File: src/rtl/pov_char_sequencer_pkg.sv
`default_nettype none
// ============================================================================
// Module      : pov_char_sequencer_pkg
// Description : Shared constants and state encoding for the POV character
//               sequencer (character-select blanking code, sequencer states).
// Revision    : 1.0 - initial release
// ============================================================================
package pov_char_sequencer_pkg;

    // Characters per displayed frame; matches the 10-entry string in the mux
    localparam int unsigned c_num_chars_def = 10;

    // Out-of-range character select; the downstream mux outputs 0 for it
    localparam logic [3:0] c_blank_sel = 4'hF;

    // Sequencer states
    typedef enum logic [1:0] {
        ST_IDLE       = 2'd0,
        ST_WAIT_START = 2'd1,
        ST_SHOW       = 2'd2,
        ST_BLANK      = 2'd3
    } seq_state_e;

endpackage
`default_nettype wire

File: src/rtl/pov_char_sequencer_index_sync.sv
`default_nettype none
// ============================================================================
// Module      : pov_char_sequencer_index_sync
// Description : Two-flop synchronizer for the asynchronous index sensor plus
//               a registered rising-edge detector. o_idx_pulse is one clock
//               wide and appears 3 clocks after the input edge.
// Revision    : 1.0 - initial release
// ============================================================================
module pov_char_sequencer_index_sync (
    input  logic clk,
    input  logic rst,
    input  logic i_index,
    output logic o_idx_pulse
);

    logic r_sync1;
    logic r_sync2;
    logic r_sync3;
    logic r_pulse;

    // Synchronize the sensor, then register a one-cycle pulse on its rising edge
    always_ff @(posedge clk) begin
        if (rst) begin
            r_sync1 <= 1'b0;
            r_sync2 <= 1'b0;
            r_sync3 <= 1'b0;
            r_pulse <= 1'b0;
        end else begin
            r_sync1 <= i_index;
            r_sync2 <= r_sync1;
            r_sync3 <= r_sync2;
            r_pulse <= r_sync2 & ~r_sync3;
        end
    end

    assign o_idx_pulse = r_pulse;

endmodule
`default_nettype wire

File: src/rtl/pov_char_sequencer.sv
`default_nettype none
// ============================================================================
// Module      : pov_char_sequencer
// Description : Measures the rotor period from the index sensor, splits each
//               revolution into 2^SLOT_SHIFT column slots and, from slot
//               START_SLOT on, steps character/column indices for the POV
//               character mux and font stage. Blank (4'hF) elsewhere.
// Revision    : 1.0 - initial release
// ============================================================================
module pov_char_sequencer
    import pov_char_sequencer_pkg::*;
#(
    parameter int unsigned CNT_W         = 24,
    parameter int unsigned SLOT_SHIFT    = 7,
    parameter int unsigned NUM_CHARS     = c_num_chars_def,
    parameter int unsigned COLS_PER_CHAR = 6,
    parameter int unsigned START_SLOT    = 8
) (
    input  logic       clk,
    input  logic       rst,
    input  logic       index_in,
    output logic [3:0] n_ascci,
    output logic [2:0] col,
    output logic       col_valid,
    output logic       frame_start,
    output logic       period_ok
);

    localparam int unsigned c_tmr_w  = CNT_W - SLOT_SHIFT;
    localparam int unsigned c_slot_w = SLOT_SHIFT + 1;

    localparam logic [CNT_W-1:0]    c_cnt_max    = {CNT_W{1'b1}};
    localparam logic [CNT_W-1:0]    c_glitch_lim = CNT_W'(1) << SLOT_SHIFT;
    localparam logic [2:0]          c_last_col   = 3'(COLS_PER_CHAR - 1);
    localparam logic [3:0]          c_last_char  = 4'(NUM_CHARS - 1);
    localparam logic [c_slot_w-1:0] c_start_prev =
        c_slot_w'((START_SLOT == 0) ? 0 : (START_SLOT - 1));

    logic                w_idx_pulse;
    logic                w_rev_sat;
    logic                w_idx_accept;
    logic                w_frame_go;
    logic                w_slot_run;
    logic                w_tick;
    logic [CNT_W-1:0]    w_period_new;
    logic [c_tmr_w-1:0]  w_slot_len_new;
    logic [c_tmr_w-1:0]  w_slot_len;

    logic [CNT_W-1:0]    r_rev_cnt;
    logic [CNT_W-1:0]    r_period_q;
    logic                r_period_ok;
    logic [c_tmr_w-1:0]  r_slot_tmr;
    logic [c_slot_w-1:0] r_slot_idx;
    seq_state_e          r_state;
    logic [3:0]          r_char;
    logic [2:0]          r_col;
    logic [3:0]          r_n_ascci;
    logic                r_col_valid;
    logic                r_frame_start;

    pov_char_sequencer_index_sync u_index_sync (
        .clk         (clk),
        .rst         (rst),
        .i_index     (index_in),
        .o_idx_pulse (w_idx_pulse)
    );

    // Pulses closer than one slot's worth of counts to the last index are glitches.
    // The captured period counts every cycle since the previous accepted pulse,
    // including the pulse cycle itself, so a P-cycle revolution measures as P.
    assign w_rev_sat      = (r_rev_cnt == c_cnt_max);
    assign w_idx_accept   = w_idx_pulse && (r_rev_cnt >= c_glitch_lim);
    assign w_frame_go     = w_idx_accept && r_period_ok;
    assign w_period_new   = w_rev_sat ? r_rev_cnt : (r_rev_cnt + CNT_W'(1));
    assign w_slot_len_new = c_tmr_w'(w_period_new >> SLOT_SHIFT);
    assign w_slot_len     = c_tmr_w'(r_period_q >> SLOT_SHIFT);
    assign w_slot_run     = (r_state == ST_WAIT_START) || (r_state == ST_SHOW);
    assign w_tick         = w_slot_run && (r_slot_tmr == '0);

    // Revolution counter, period capture and period-valid / timeout flag
    always_ff @(posedge clk) begin
        if (rst) begin
            r_rev_cnt   <= '0;
            r_period_q  <= '0;
            r_period_ok <= 1'b0;
        end else if (w_idx_accept) begin
            r_rev_cnt   <= '0;
            r_period_q  <= w_period_new;
            r_period_ok <= 1'b1;
        end else if (w_rev_sat) begin
            r_period_ok <= 1'b0;
        end else begin
            r_rev_cnt   <= r_rev_cnt + CNT_W'(1);
        end
    end

    // Slot timer: reloads with slot_len-1 at zero, giving one tick per slot
    always_ff @(posedge clk) begin
        if (rst) begin
            r_slot_tmr <= '0;
            r_slot_idx <= '0;
        end else if (w_frame_go) begin
            r_slot_tmr <= w_slot_len_new - c_tmr_w'(1);
            r_slot_idx <= '0;
        end else if (w_tick) begin
            r_slot_tmr <= w_slot_len - c_tmr_w'(1);
            if (r_slot_idx != '1) begin
                r_slot_idx <= r_slot_idx + c_slot_w'(1);
            end
        end else if (w_slot_run) begin
            r_slot_tmr <= r_slot_tmr - c_tmr_w'(1);
        end
    end

    // Frame sequencer with registered outputs; a fresh index always restarts
    always_ff @(posedge clk) begin
        if (rst) begin
            r_state       <= ST_IDLE;
            r_char        <= '0;
            r_col         <= '0;
            r_n_ascci     <= c_blank_sel;
            r_col_valid   <= 1'b0;
            r_frame_start <= 1'b0;
        end else begin
            r_frame_start <= 1'b0;
            if (w_frame_go) begin
                r_char <= '0;
                r_col  <= '0;
                if (START_SLOT == 0) begin
                    r_state       <= ST_SHOW;
                    r_n_ascci     <= 4'd0;
                    r_col_valid   <= (c_last_col != 3'd0);
                    r_frame_start <= 1'b1;
                end else begin
                    r_state       <= ST_WAIT_START;
                    r_n_ascci     <= c_blank_sel;
                    r_col_valid   <= 1'b0;
                end
            end else if (w_rev_sat) begin
                r_state     <= ST_IDLE;
                r_col       <= '0;
                r_n_ascci   <= c_blank_sel;
                r_col_valid <= 1'b0;
            end else if (w_tick) begin
                case (r_state)
                    ST_WAIT_START: begin
                        if (r_slot_idx == c_start_prev) begin
                            r_state       <= ST_SHOW;
                            r_char        <= '0;
                            r_col         <= '0;
                            r_n_ascci     <= 4'd0;
                            r_col_valid   <= (c_last_col != 3'd0);
                            r_frame_start <= 1'b1;
                        end
                    end
                    ST_SHOW: begin
                        if (r_col == c_last_col) begin
                            r_col <= '0;
                            if (r_char == c_last_char) begin
                                r_state     <= ST_BLANK;
                                r_n_ascci   <= c_blank_sel;
                                r_col_valid <= 1'b0;
                            end else begin
                                r_char      <= r_char + 4'd1;
                                r_n_ascci   <= r_char + 4'd1;
                                r_col_valid <= (c_last_col != 3'd0);
                            end
                        end else begin
                            r_col       <= r_col + 3'd1;
                            r_col_valid <= ((r_col + 3'd1) != c_last_col);
                        end
                    end
                    default: begin
                    end
                endcase
            end
        end
    end

    assign n_ascci     = r_n_ascci;
    assign col         = r_col;
    assign col_valid   = r_col_valid;
    assign frame_start = r_frame_start;
    assign period_ok   = r_period_ok;

endmodule
`default_nettype wire

File: config.mk
export PLATFORM = asap7
export DESIGN_NAME = pov_char_sequencer
export DESIGN_NICKNAME = d
export VERILOG_FILES = /design/src/rtl/pov_char_sequencer_pkg.sv /design/src/rtl/pov_char_sequencer_index_sync.sv /design/src/rtl/pov_char_sequencer.sv
export SDC_FILE = /design/constraint.sdc
export NUM_CORES = 1
export LEC_CHECK = 0
export ABC_AREA = 0
export BUFFER_PORTS_ARGS = -buffer_cell BUFx2_ASAP7_75t_R
export CAP_MARGIN = 20
export CORE_MARGIN = 1.5
export CORE_UTILIZATION = 55
export CORNER = BC
export CTS_BUF_LIST = BUFx8_ASAP7_75t_R
export CTS_CLUSTER_DIAMETER = 40
export DETAILED_ROUTE_END_ITERATION = 7
export GPL_ROUTABILITY_DRIVEN = 0
export PLACE_DENSITY = 0.85
export SETUP_SLACK_MARGIN = 40.0
export SYNTH_ARGS = -nofsm -noshare
export SYNTH_HDL_FRONTEND = slang
export SYNTH_SLANG_ARGS = --single-unit
export TNS_END_PERCENT = 100
File: constraint.sdc
# times in ps, capacitances in fF
create_clock -name clk -period 420 [get_ports clk]
set_input_delay 84 -clock clk [delete_from_list [all_inputs] [get_ports clk]]
set_output_delay 84 -clock clk [all_outputs]
set_load 10 [all_outputs]
# --- Yosys cells after proc, flatten, opt, wreduce, memory -nomap -nowiden ---
# Index checks and enable logic that the tools add are counted.
op_classes:
  n_addsub: 7
  magnitude_cmp: 1
  n_eq_ne: 15
  n_mux: 28
  bitwise_logic: 5
  reduce_logical: 20
op_table:
  columns: ["cell", "n"]
  rows:
  - ["17-bit two-way mux", 3]
  - ["17-bit by 1-bit subtractor with 17-bit output (second input constant)", 3]
  - ["24-bit by 1-bit adder with 24-bit output (second input constant)", 1]
  - ["24-bit == test (second input constant)", 1]
  - ["24-bit by 8-bit >= comparator with 1-bit output (second input constant)", 1]
  - ["24-bit two-way mux", 1]
  - ["4-bit two-way mux", 5]
  - ["17-bit zero test", 1]
  - ["4-bit one-hot mux with 2 select lines", 2]
  - ["4-bit by 3-bit != test with 1-bit output (second input constant)", 3]
  - ["5-bit AND reduction", 2]
  - ["1-bit two-way mux", 9]
  - ["8-bit by 1-bit adder with 8-bit output (second input constant)", 1]
  - ["8-bit by 3-bit == test with 1-bit output (second input constant)", 1]
  - ["8-bit != test (second input constant)", 1]
  - ["2-bit two-way mux", 3]
  - ["3-bit two-way mux", 2]
  - ["2-bit by 1-bit != test with 1-bit output (second input constant)", 3]
  - ["3-bit one-hot mux with 2 select lines", 1]
  - ["6-bit AND reduction", 1]
  - ["3-bit nonzero test", 2]
  - ["5-bit OR reduction", 1]
  - ["4-bit by 1-bit adder with 4-bit output (second input constant)", 1]
  - ["4-bit == test (second input constant)", 1]
  - ["19 further kinds", 26]
totals:
  reg_bits: 93
  out_inout_bits: 10
  wordCells: 92

# --- Depth between registers and ports, before layout ---
# Gate-level depths: netlist (run 1).
depth:
  word_depth: 7
  ltp_mapped: 11

# --- By module ---
# A second synthesis (run 1) with hierarchy kept.
hier_totals:
  hier_cells: 564
  hier_area_um2: 74.373
by_module_without_submodules:
  columns: ["module", "instances", "cells_per_inst", "area_each_um2", "seq_area_each_um2"]
  rows:
  - ["pov_char_sequencer", 1, 554, 72.652, 23.911]
  - ["pov_char_sequencer_index_sync", 1, 10, 1.720, 1.166]

# --- Worst setup path before layout (run 1) ---
# Ideal clock, no wire load.
synth_timing:
  kind: "flip-flop to flip-flop"
  startpoint: "register r_rev_cnt[4]"
  endpoint: "register r_slot_tmr[10]"
  arrival_time_ps: 279.3
  slack_ps: 130.5
  path_stages_with_launch: 10
  cell_sequence: "DFFHQNx1 OR4x1 BUFx3 OR3x1 AO222x2 OA33x2 AOI221x1 AND3x1 XNOR2x2 OA211x2"
synth_between:
  elab_chain_len: 4
synth_rtl:
  columns: ["item", "line_no", "source"]
  rows:
  - ["start, declared", "pov_char_sequencer.sv:49", "logic [CNT_W-1:0] r_rev_cnt;"]
  - ["start signal, assigned", "pov_char_sequencer.sv:93", "r_rev_cnt <= r_rev_cnt + CNT_W'(1);"]
  - ["24-bit by 1-bit adder with 24-bit output, or another cell as far along", "pov_char_sequencer.sv:74", "assign w_period_new = w_rev_sat ? r_rev_cnt : (r_rev_cnt + CNT_W'(1));"]
  - ["24-bit two-way mux or 1-bit logical AND (tied branches)", null, null]
  - ["17-bit by 1-bit subtractor with 17-bit output or 1-bit logical AND (tied branches)", "pov_char_sequencer.sv:103, pov_char_sequencer.sv:73", null]
  - ["17-bit two-way mux or 3-bit nonzero test (tied branches)", null, null]
  - ["end signal, assigned", "pov_char_sequencer.sv:103", "r_slot_tmr <= w_slot_len_new - c_tmr_w'(1);"]
  - ["end signal, assigned", "pov_char_sequencer.sv:106", "r_slot_tmr <= w_slot_len - c_tmr_w'(1);"]
  - ["end signal, assigned", "pov_char_sequencer.sv:111", "r_slot_tmr <= r_slot_tmr - c_tmr_w'(1);"]
  - ["end, declared", "pov_char_sequencer.sv:52", "logic [c_tmr_w-1:0] r_slot_tmr;"]
# Several ways; a longest one is shown, not always the timed one.
# A chain may end at the register's enable or synchronous reset.

# --- Worst setup path after layout (run 1) ---
layout_timing:
  startpoint: "register r_rev_cnt[0]"
  endpoint: "register r_slot_tmr[15]"
# The elaborated chain is that of the path after synthesis.

==> results.toml, run 1 <==
[yosys]
syn_inst = 543
ys_types = 40
synth_nets = 546
synth_area_per_cell_um2 = 0.133
synth_seq_cells = 86
yosysMostFrequentCell = "DFFHQNx1"
yosysSeqAreaShare = 0.346
synth_top_cell_area_share = 0.346
ys.flop_type = "DFFHQNx1"
yosysWarnings = 1
syn_area_um2 = 72.4
synthTopCellsByArea = "DFFHQNx1 35%, OA211x2 4.5%, NOR2x1 4.3%"
synth_area_leader_cell = "DFFHQNx1"
async_flop_share = 0
synth.top_cells.by_count = "86 x DFFHQNx1, 38 x INVx1, 36 x NOR2x1"

[worst_setup_path]
critical_path_arrival_ps = 375
worstPathMaxFanout = 14
cp_data_required_time_ps = 454
r2r_end = "r_slot_tmr[15]$_SDFFE_PP0P_"
critical_path_class = "flip-flop to flip-flop"
cp_top_family = "simple AND/OR/NAND/NOR gates"
path_cells = "OR4x2, OR3x1, BUFx3, OR3x1, XNOR2x2, AO21x1, AND5x1, AND3x1, OA31x2"
r2r-start = "r_rev_cnt[0]$_SDFF_PP0_"
start_kind = "flip-flop"
max_stage_delay_ps = 56
slowest_stage = "OR4x2"
path_common_cell = "OR3x1"
endpoint_kind = "flip-flop"
worstPathBufferInverterCount = 1
reg2reg_slack_ps = 80
worstRegToRegCells = 9

[floorplanning]
die-width_um = 14.5
start_util = 0.558
io_pins = 13
placementRows = 42
core_um2 = 130
die-height_um = 14.5
dieArea_um2 = 209

[clock_network]
cts_resized = 0
postCtsSetupRepairBufs = 0
htreeDepth = 3
cts-root-buf = "BUFx8"
clk_pin_slew_worst_paths_ps = 14
clkLatencyLatePin_ps = 43
numCtsBuffers = 9
hold_buffers = 0
cts_num_sinks = 86
tritoncts = "built"
cts_buffer_depth = 2

[route]
antenna_left = 0
wl_m4_um = 98
drc = 0
drt_pass1_iterations = 6
vias_per_cell = 8.09
num_vias = 5105
wl_per_cell_um = 2.04
wl_m2_um = 490
routed_wl_mm = 1.29
drt_iter0_drc = 152
m3_wirelength_um = 680

[sta]
timing.final.crit_share = 0.811
rsz0062_at_grt = "no"
fin_tns_setup_ps = 0
holdWs_ps = 34.0
maxSlewViolCount = 0
period_needed_ps = 340
fmax_ghz = 2.94
maxSlewHeadroom = 0.727
skew_ps = 3.63
setup-violations-final = 0
hold_viol = 0
worst_slew_pin_slew_ps = 87.4

[grt]
grt_pass1_wl_mm = 2.12
gr-usage-all-layers = 0.0757
overflow = 0
grt_max_degree = 26
grt_pass1_vias = 4536

[run]
drv_cap = 0

[worst_hold_path]
hold_class = "flip-flop to flip-flop"
hold_end = "u_index_sync.r_sync2$_SDFF_PP0_"
min_from = "u_index_sync.r_sync1$_SDFF_PP0_"
worstHoldPathCells = 1

[power]
leakagePower_nw = 50.2
power_density_nw_per_um2 = 8090
peakVddDrop_mv = 2.73

[placed_design]
io_buffers = 12
dpl.hpwl_um = 955

[cells_and_area]
n_antenna_cell = 0
final_nets = 545
synthToLayoutAreaGrowth_pct = 4.59
drive_gt1_frac = 0.303

[outcome]
status = "finished clean"
==> per-layer routing <==
metal / vias up / part of all wire / global-route usage
M1: 1962 / - / -
M2: 2827 / 0.38 / 0.170
M3: 291 / 0.53 / 0.159
M4: 25 / 0.076 / 0.0192
M5: 0 / 0.015 / 0.0172
M6: 0 / 0 / 0
M7: - / 0 / 0
==> worst reg2reg max path, stage by stage, from the launching register on <==
cell and delay [ps]:
DFFHQNx1 48, OR4x2 56, OR3x1 52, BUFx3 31, OR3x1 28, XNOR2x2 25
AO21x1 16, AND5x1 36, AND3x1 21, OA31x2 20
==> kinds of logic after synthesis <==
family / count (synthesis) / synth area share
AND/OR/NAND/NOR: 216 / 0.286
AO/OA/AOI/OAI: 156 / 0.266
flip-flops: 86 / 0.346
buffers and inverters: 66 / 0.0598
XOR/XNOR: 19 / 0.0421
==> worst max-delay path by stage <==
stage	start	end	cells after the start
after global routing	r_rev_cnt[0]$_SDFF_PP0_	r_slot_tmr[15]$_SDFFE_PP0P_	9
final	r_rev_cnt[0]$_SDFF_PP0_	r_slot_tmr[15]$_SDFFE_PP0P_	9
after detailed placement	r_rev_cnt[0]$_SDFF_PP0_	r_slot_tmr[15]$_SDFFE_PP0P_	9
after floorplan	r_rev_cnt[4]$_SDFF_PP0_	r_slot_tmr[10]$_SDFFE_PP0P_	9
after global placement	r_rev_cnt[0]$_SDFF_PP0_	r_slot_tmr[15]$_SDFFE_PP0P_	9
after CTS	r_rev_cnt[0]$_SDFF_PP0_	r_slot_tmr[15]$_SDFFE_PP0P_	9
==> state kept, by name (all words and copies together) (netlist names) <==
register,count
u_index_sync.r_sync1,1
period_ok,1
r_rev_cnt,24
r_slot_tmr,17
u_index_sync.r_sync3,1
r_slot_idx,8
frame_start,1
r_state,2
r_char,4
col,3
u_index_sync.r_sync2,1
r_period_q,17
col_valid,1
u_index_sync.o_idx_pulse,1
n_ascci,4
==> cells in the final DEF (no fill, tap or decap), types with 12 or more instances in the layout <==
cell type	n
AND2x2	27
AND3x1	26
AND4x1	14
AO21x1	32
AOI21x1	25
BUFx2	12
DFFHQNx1	86
INVx1	38
NAND2x1	31
NOR2x1	36
OA211x2	28
OA21x2	21
OAI22x1	14
OR2x2	14
OR3x1	22
OR4x1	17
XNOR2x2	13
==> metrics by stage <==
step	area, um2	util	std cells	setup WS [ps]	total power (W)
6_report	75.7	0.583	631	79.6	0.000613
5_1_grt	75.7	0.583	631	73.8	0.000626
4_1_cts	75.7	0.583	631	83.2	0.000614
3_5_place_dp	73.4	0.565	615	80.9	0.000383
3_3_place_gp	73.4	0.565	615	83.9	0.000383
2_1_floorplan	72.4	-	543	130	0.000378
==> where the power goes <==
part | leakage, nW | switching, W | internal [W]
Clock | 1.95 | 0.000114 | 0.000125
Sequential | 14.0 | 0.00000318 | 0.000314
Combinational | 34.2 | 0.0000321 | 0.0000251
Total | 50.2 | 0.000150 | 0.000463
==> area by class of cell <==
type	instances	area, um2
clock buffer	11	1.92
clock inverter	5	0.394
fill	615	54.1
inverter	38	1.66
multi-input combinational	391	43.0
sequential	86	25.1
tap	84	2.45
timing repair buffer	16	1.22
(Power assumes the default switching activity.)
==> run 2: changes to the inputs <==
- clock period: 420 -> 330 ps (I/O delays scaled with it)
==> run 2 against run 1 <==
  * Via count increased by 0.55%
  * Total power increased by 26%
  * Clock-buffer cell count decreased by 1
  * Sequential share of layout area decreased by 1.4 points
  * Final area increased by 4.3%
  * Worst setup slack got worse by 37 ps
  * Cell count increased by 5.1%
  * Sequential power increased by 27%
  * Routed wire length increased by 3.5%
  * Non-clock buffer count increased by 32
  * Critical path depth increased by 1
==> results.toml, run 2 (synthesized netlist as in run 1, its figures left out) <==
[power]
p_sw_frac = 0.247
seq_power_share = 0.523
clockPowerShare = 0.379
power_density_nw_per_um2 = 9750
peakVddDrop_mv = 3.05
leakagePower_nw = 55.9
combPwrFrac = 0.099
switchingPower_w = 0.000191
p_int_w = 0.000579
total_power_w = 0.000770

[outcome]
status = "finished clean"

[route]
num_vias = 5133
wl_per_cell_um = 2.01
vias_per_cell = 7.74
wl_m2_um = 512
drt_iter0_drc = 160
m3_wirelength_um = 682
antenna_left = 0
drc = 0
wl_m4_um = 104
drt_pass1_iterations = 4
routed_wl_mm = 1.33

[floorplanning]
start_util = 0.558
placementRows = 42
dieArea_um2 = 209
core_um2 = 130
die-height_um = 14.5
die-width_um = 14.5
io_pins = 13

[sta]
setup-violations-final = 0
fmax_ghz = 3.48
rsz0062_at_grt = "yes"
skew_ps = 2.83
hold_viol = 0
maxSlewViolCount = 0
timing.final.crit_share = 0.872
maxSlewHeadroom = 0.736
worst_slew_pin_slew_ps = 84.4
fin_tns_setup_ps = 0
period_needed_ps = 288

[grt]
grt_pass1_wl_mm = 2.18
overflow = 0
gr-usage-all-layers = 0.0785
grt_max_degree = 27
grt_pass1_vias = 4759

[worst_setup_path]
critical_path_arrival_ps = 322
critical_path_class = "flip-flop to flip-flop"
worstSetupEndpoint = "r_slot_tmr[12]$_SDFFE_PP0P_"
worstRegToRegCells = 10
r2r_end = "r_slot_tmr[12]$_SDFFE_PP0P_"
cp_data_required_time_ps = 364
reg2reg_slack_ps = 42
worstPathMaxFanout = 6
crit_path_start = "r_rev_cnt[2]$_SDFF_PP0_"
r2r-start = "r_rev_cnt[2]$_SDFF_PP0_"
endpoint_kind = "flip-flop"
start_kind = "flip-flop"

[clock_network]
clk_pin_slew_worst_paths_ps = 13
htreeDepth = 3
clkLatencyLatePin_ps = 42
cts-root-buf = "BUFx8"
numCtsBuffers = 9
cts_num_sinks = 86
cts_buffer_depth = 2
tritoncts = "built"
hold_buffers = 0

[run]
drv_cap = 0

[cells_and_area]
final_cell_mix = "85 x DFFHQNx1, 39 x INVx1, 36 x NOR2x1"
largest_register_ffs = 24
final_nets = 577
largestRegisters = "r_rev_cnt x24, r_period_q x17, r_slot_tmr x17"
n_antenna_cell = 0
synthToLayoutAreaGrowth_pct = 9.10
top_register = "r_rev_cnt"
design_area_um2 = 79.0
layout_commonest_cell = "DFFHQNx1"
drive_gt1_frac = 0.349
final-instance-count-excl-fill = 663

[placed_design]
dp_cells = 628
place_area_um2 = 74.5
io_buffers = 12
dpl.hpwl_um = 981

[worst_hold_path]
hold_class = "flip-flop to flip-flop"
run 2: changes by cell type in the layout (fill, tap and decap cells not counted), sizes merged:
| cell | change |
|---|---|
| BUF | +31 |
| INV | +1 |
run 2: power groups by stage:
stage / clock [W] / combinational, W / sequential [W]
after floorplan: 0 / 0.0000658 / 0.000416
after global placement: 0 / 0.0000708 / 0.000416
after detailed placement: 0 / 0.0000718 / 0.000416
after CTS: 0.000293 / 0.0000751 / 0.000403
after global routing: 0.000305 / 0.0000785 / 0.000402
final: 0.000292 / 0.0000760 / 0.000402
run 2: how the worst min path moves through the flow:
stage | startpoint | end | cells past startpoint
floorplan | u_index_sync.r_sync1$_SDFF_PP0_ | u_index_sync.r_sync2$_SDFF_PP0_ | 1
global placement | u_index_sync.r_sync1$_SDFF_PP0_ | u_index_sync.r_sync2$_SDFF_PP0_ | 1
detailed placement | u_index_sync.r_sync1$_SDFF_PP0_ | u_index_sync.r_sync2$_SDFF_PP0_ | 1
CTS | u_index_sync.r_sync1$_SDFF_PP0_ | u_index_sync.r_sync2$_SDFF_PP0_ | 1
global route | index_in | u_index_sync.r_sync1$_SDFF_PP0_ | 2
finish | u_index_sync.r_sync1$_SDFF_PP0_ | u_index_sync.r_sync2$_SDFF_PP0_ | 1
run 2: routing by layer:
layer | part of all wire | vias to the layer above | GRT usage
M1 | - | 2026 | -
M2 | 0.38 | 2801 | 0.170
M3 | 0.51 | 268 | 0.164
M4 | 0.078 | 36 | 0.0208
M5 | 0.025 | 2 | 0.0249
M6 | 0 | 0 | 0
M7 | 0 | - | 0
run 2: critical path, cell delays in order, from the launching register on:
cell,delay (ps)
DFFHQNx1,41
OR4x2,41
BUFx3,19
OR2x2,18
AO222x2,28
OA33x2,32
AOI221x1,16
BUFx6f,17
AND2x4,18
AND4x1,26
OA31x2,21
run 2: final cells by class:
type / instances / area, um2
clock buffers: 10 / 1.75
clock inverters: 6 / 0.452
fillers: 586 / 50.8
inverters: 38 / 1.66
multi-input cells: 391 / 43.2
flip-flops and latches: 86 / 25.1
well taps: 84 / 2.45
repair buffers: 48 / 4.37
run 2: timing repair:
item	in CTS	in global routing
endpoints found under the setup margin	10	7
setup buffers	15	4
gates resized for setup	2	5
pin swaps	6	4
run 2: stage by stage:
stage / setup WS (ps) / hold WS [ps] / utilization
after global placement: 18.5 / 32.9 / 0.574
after detailed placement: 13.3 / 33.2 / 0.574
after global routing: 39.4 / 33.1 / 0.608
after floorplan: 40.5 / 32.8 / -
after CTS: 40.4 / 33.5 / 0.604
final: 42.3 / 33.5 / 0.608
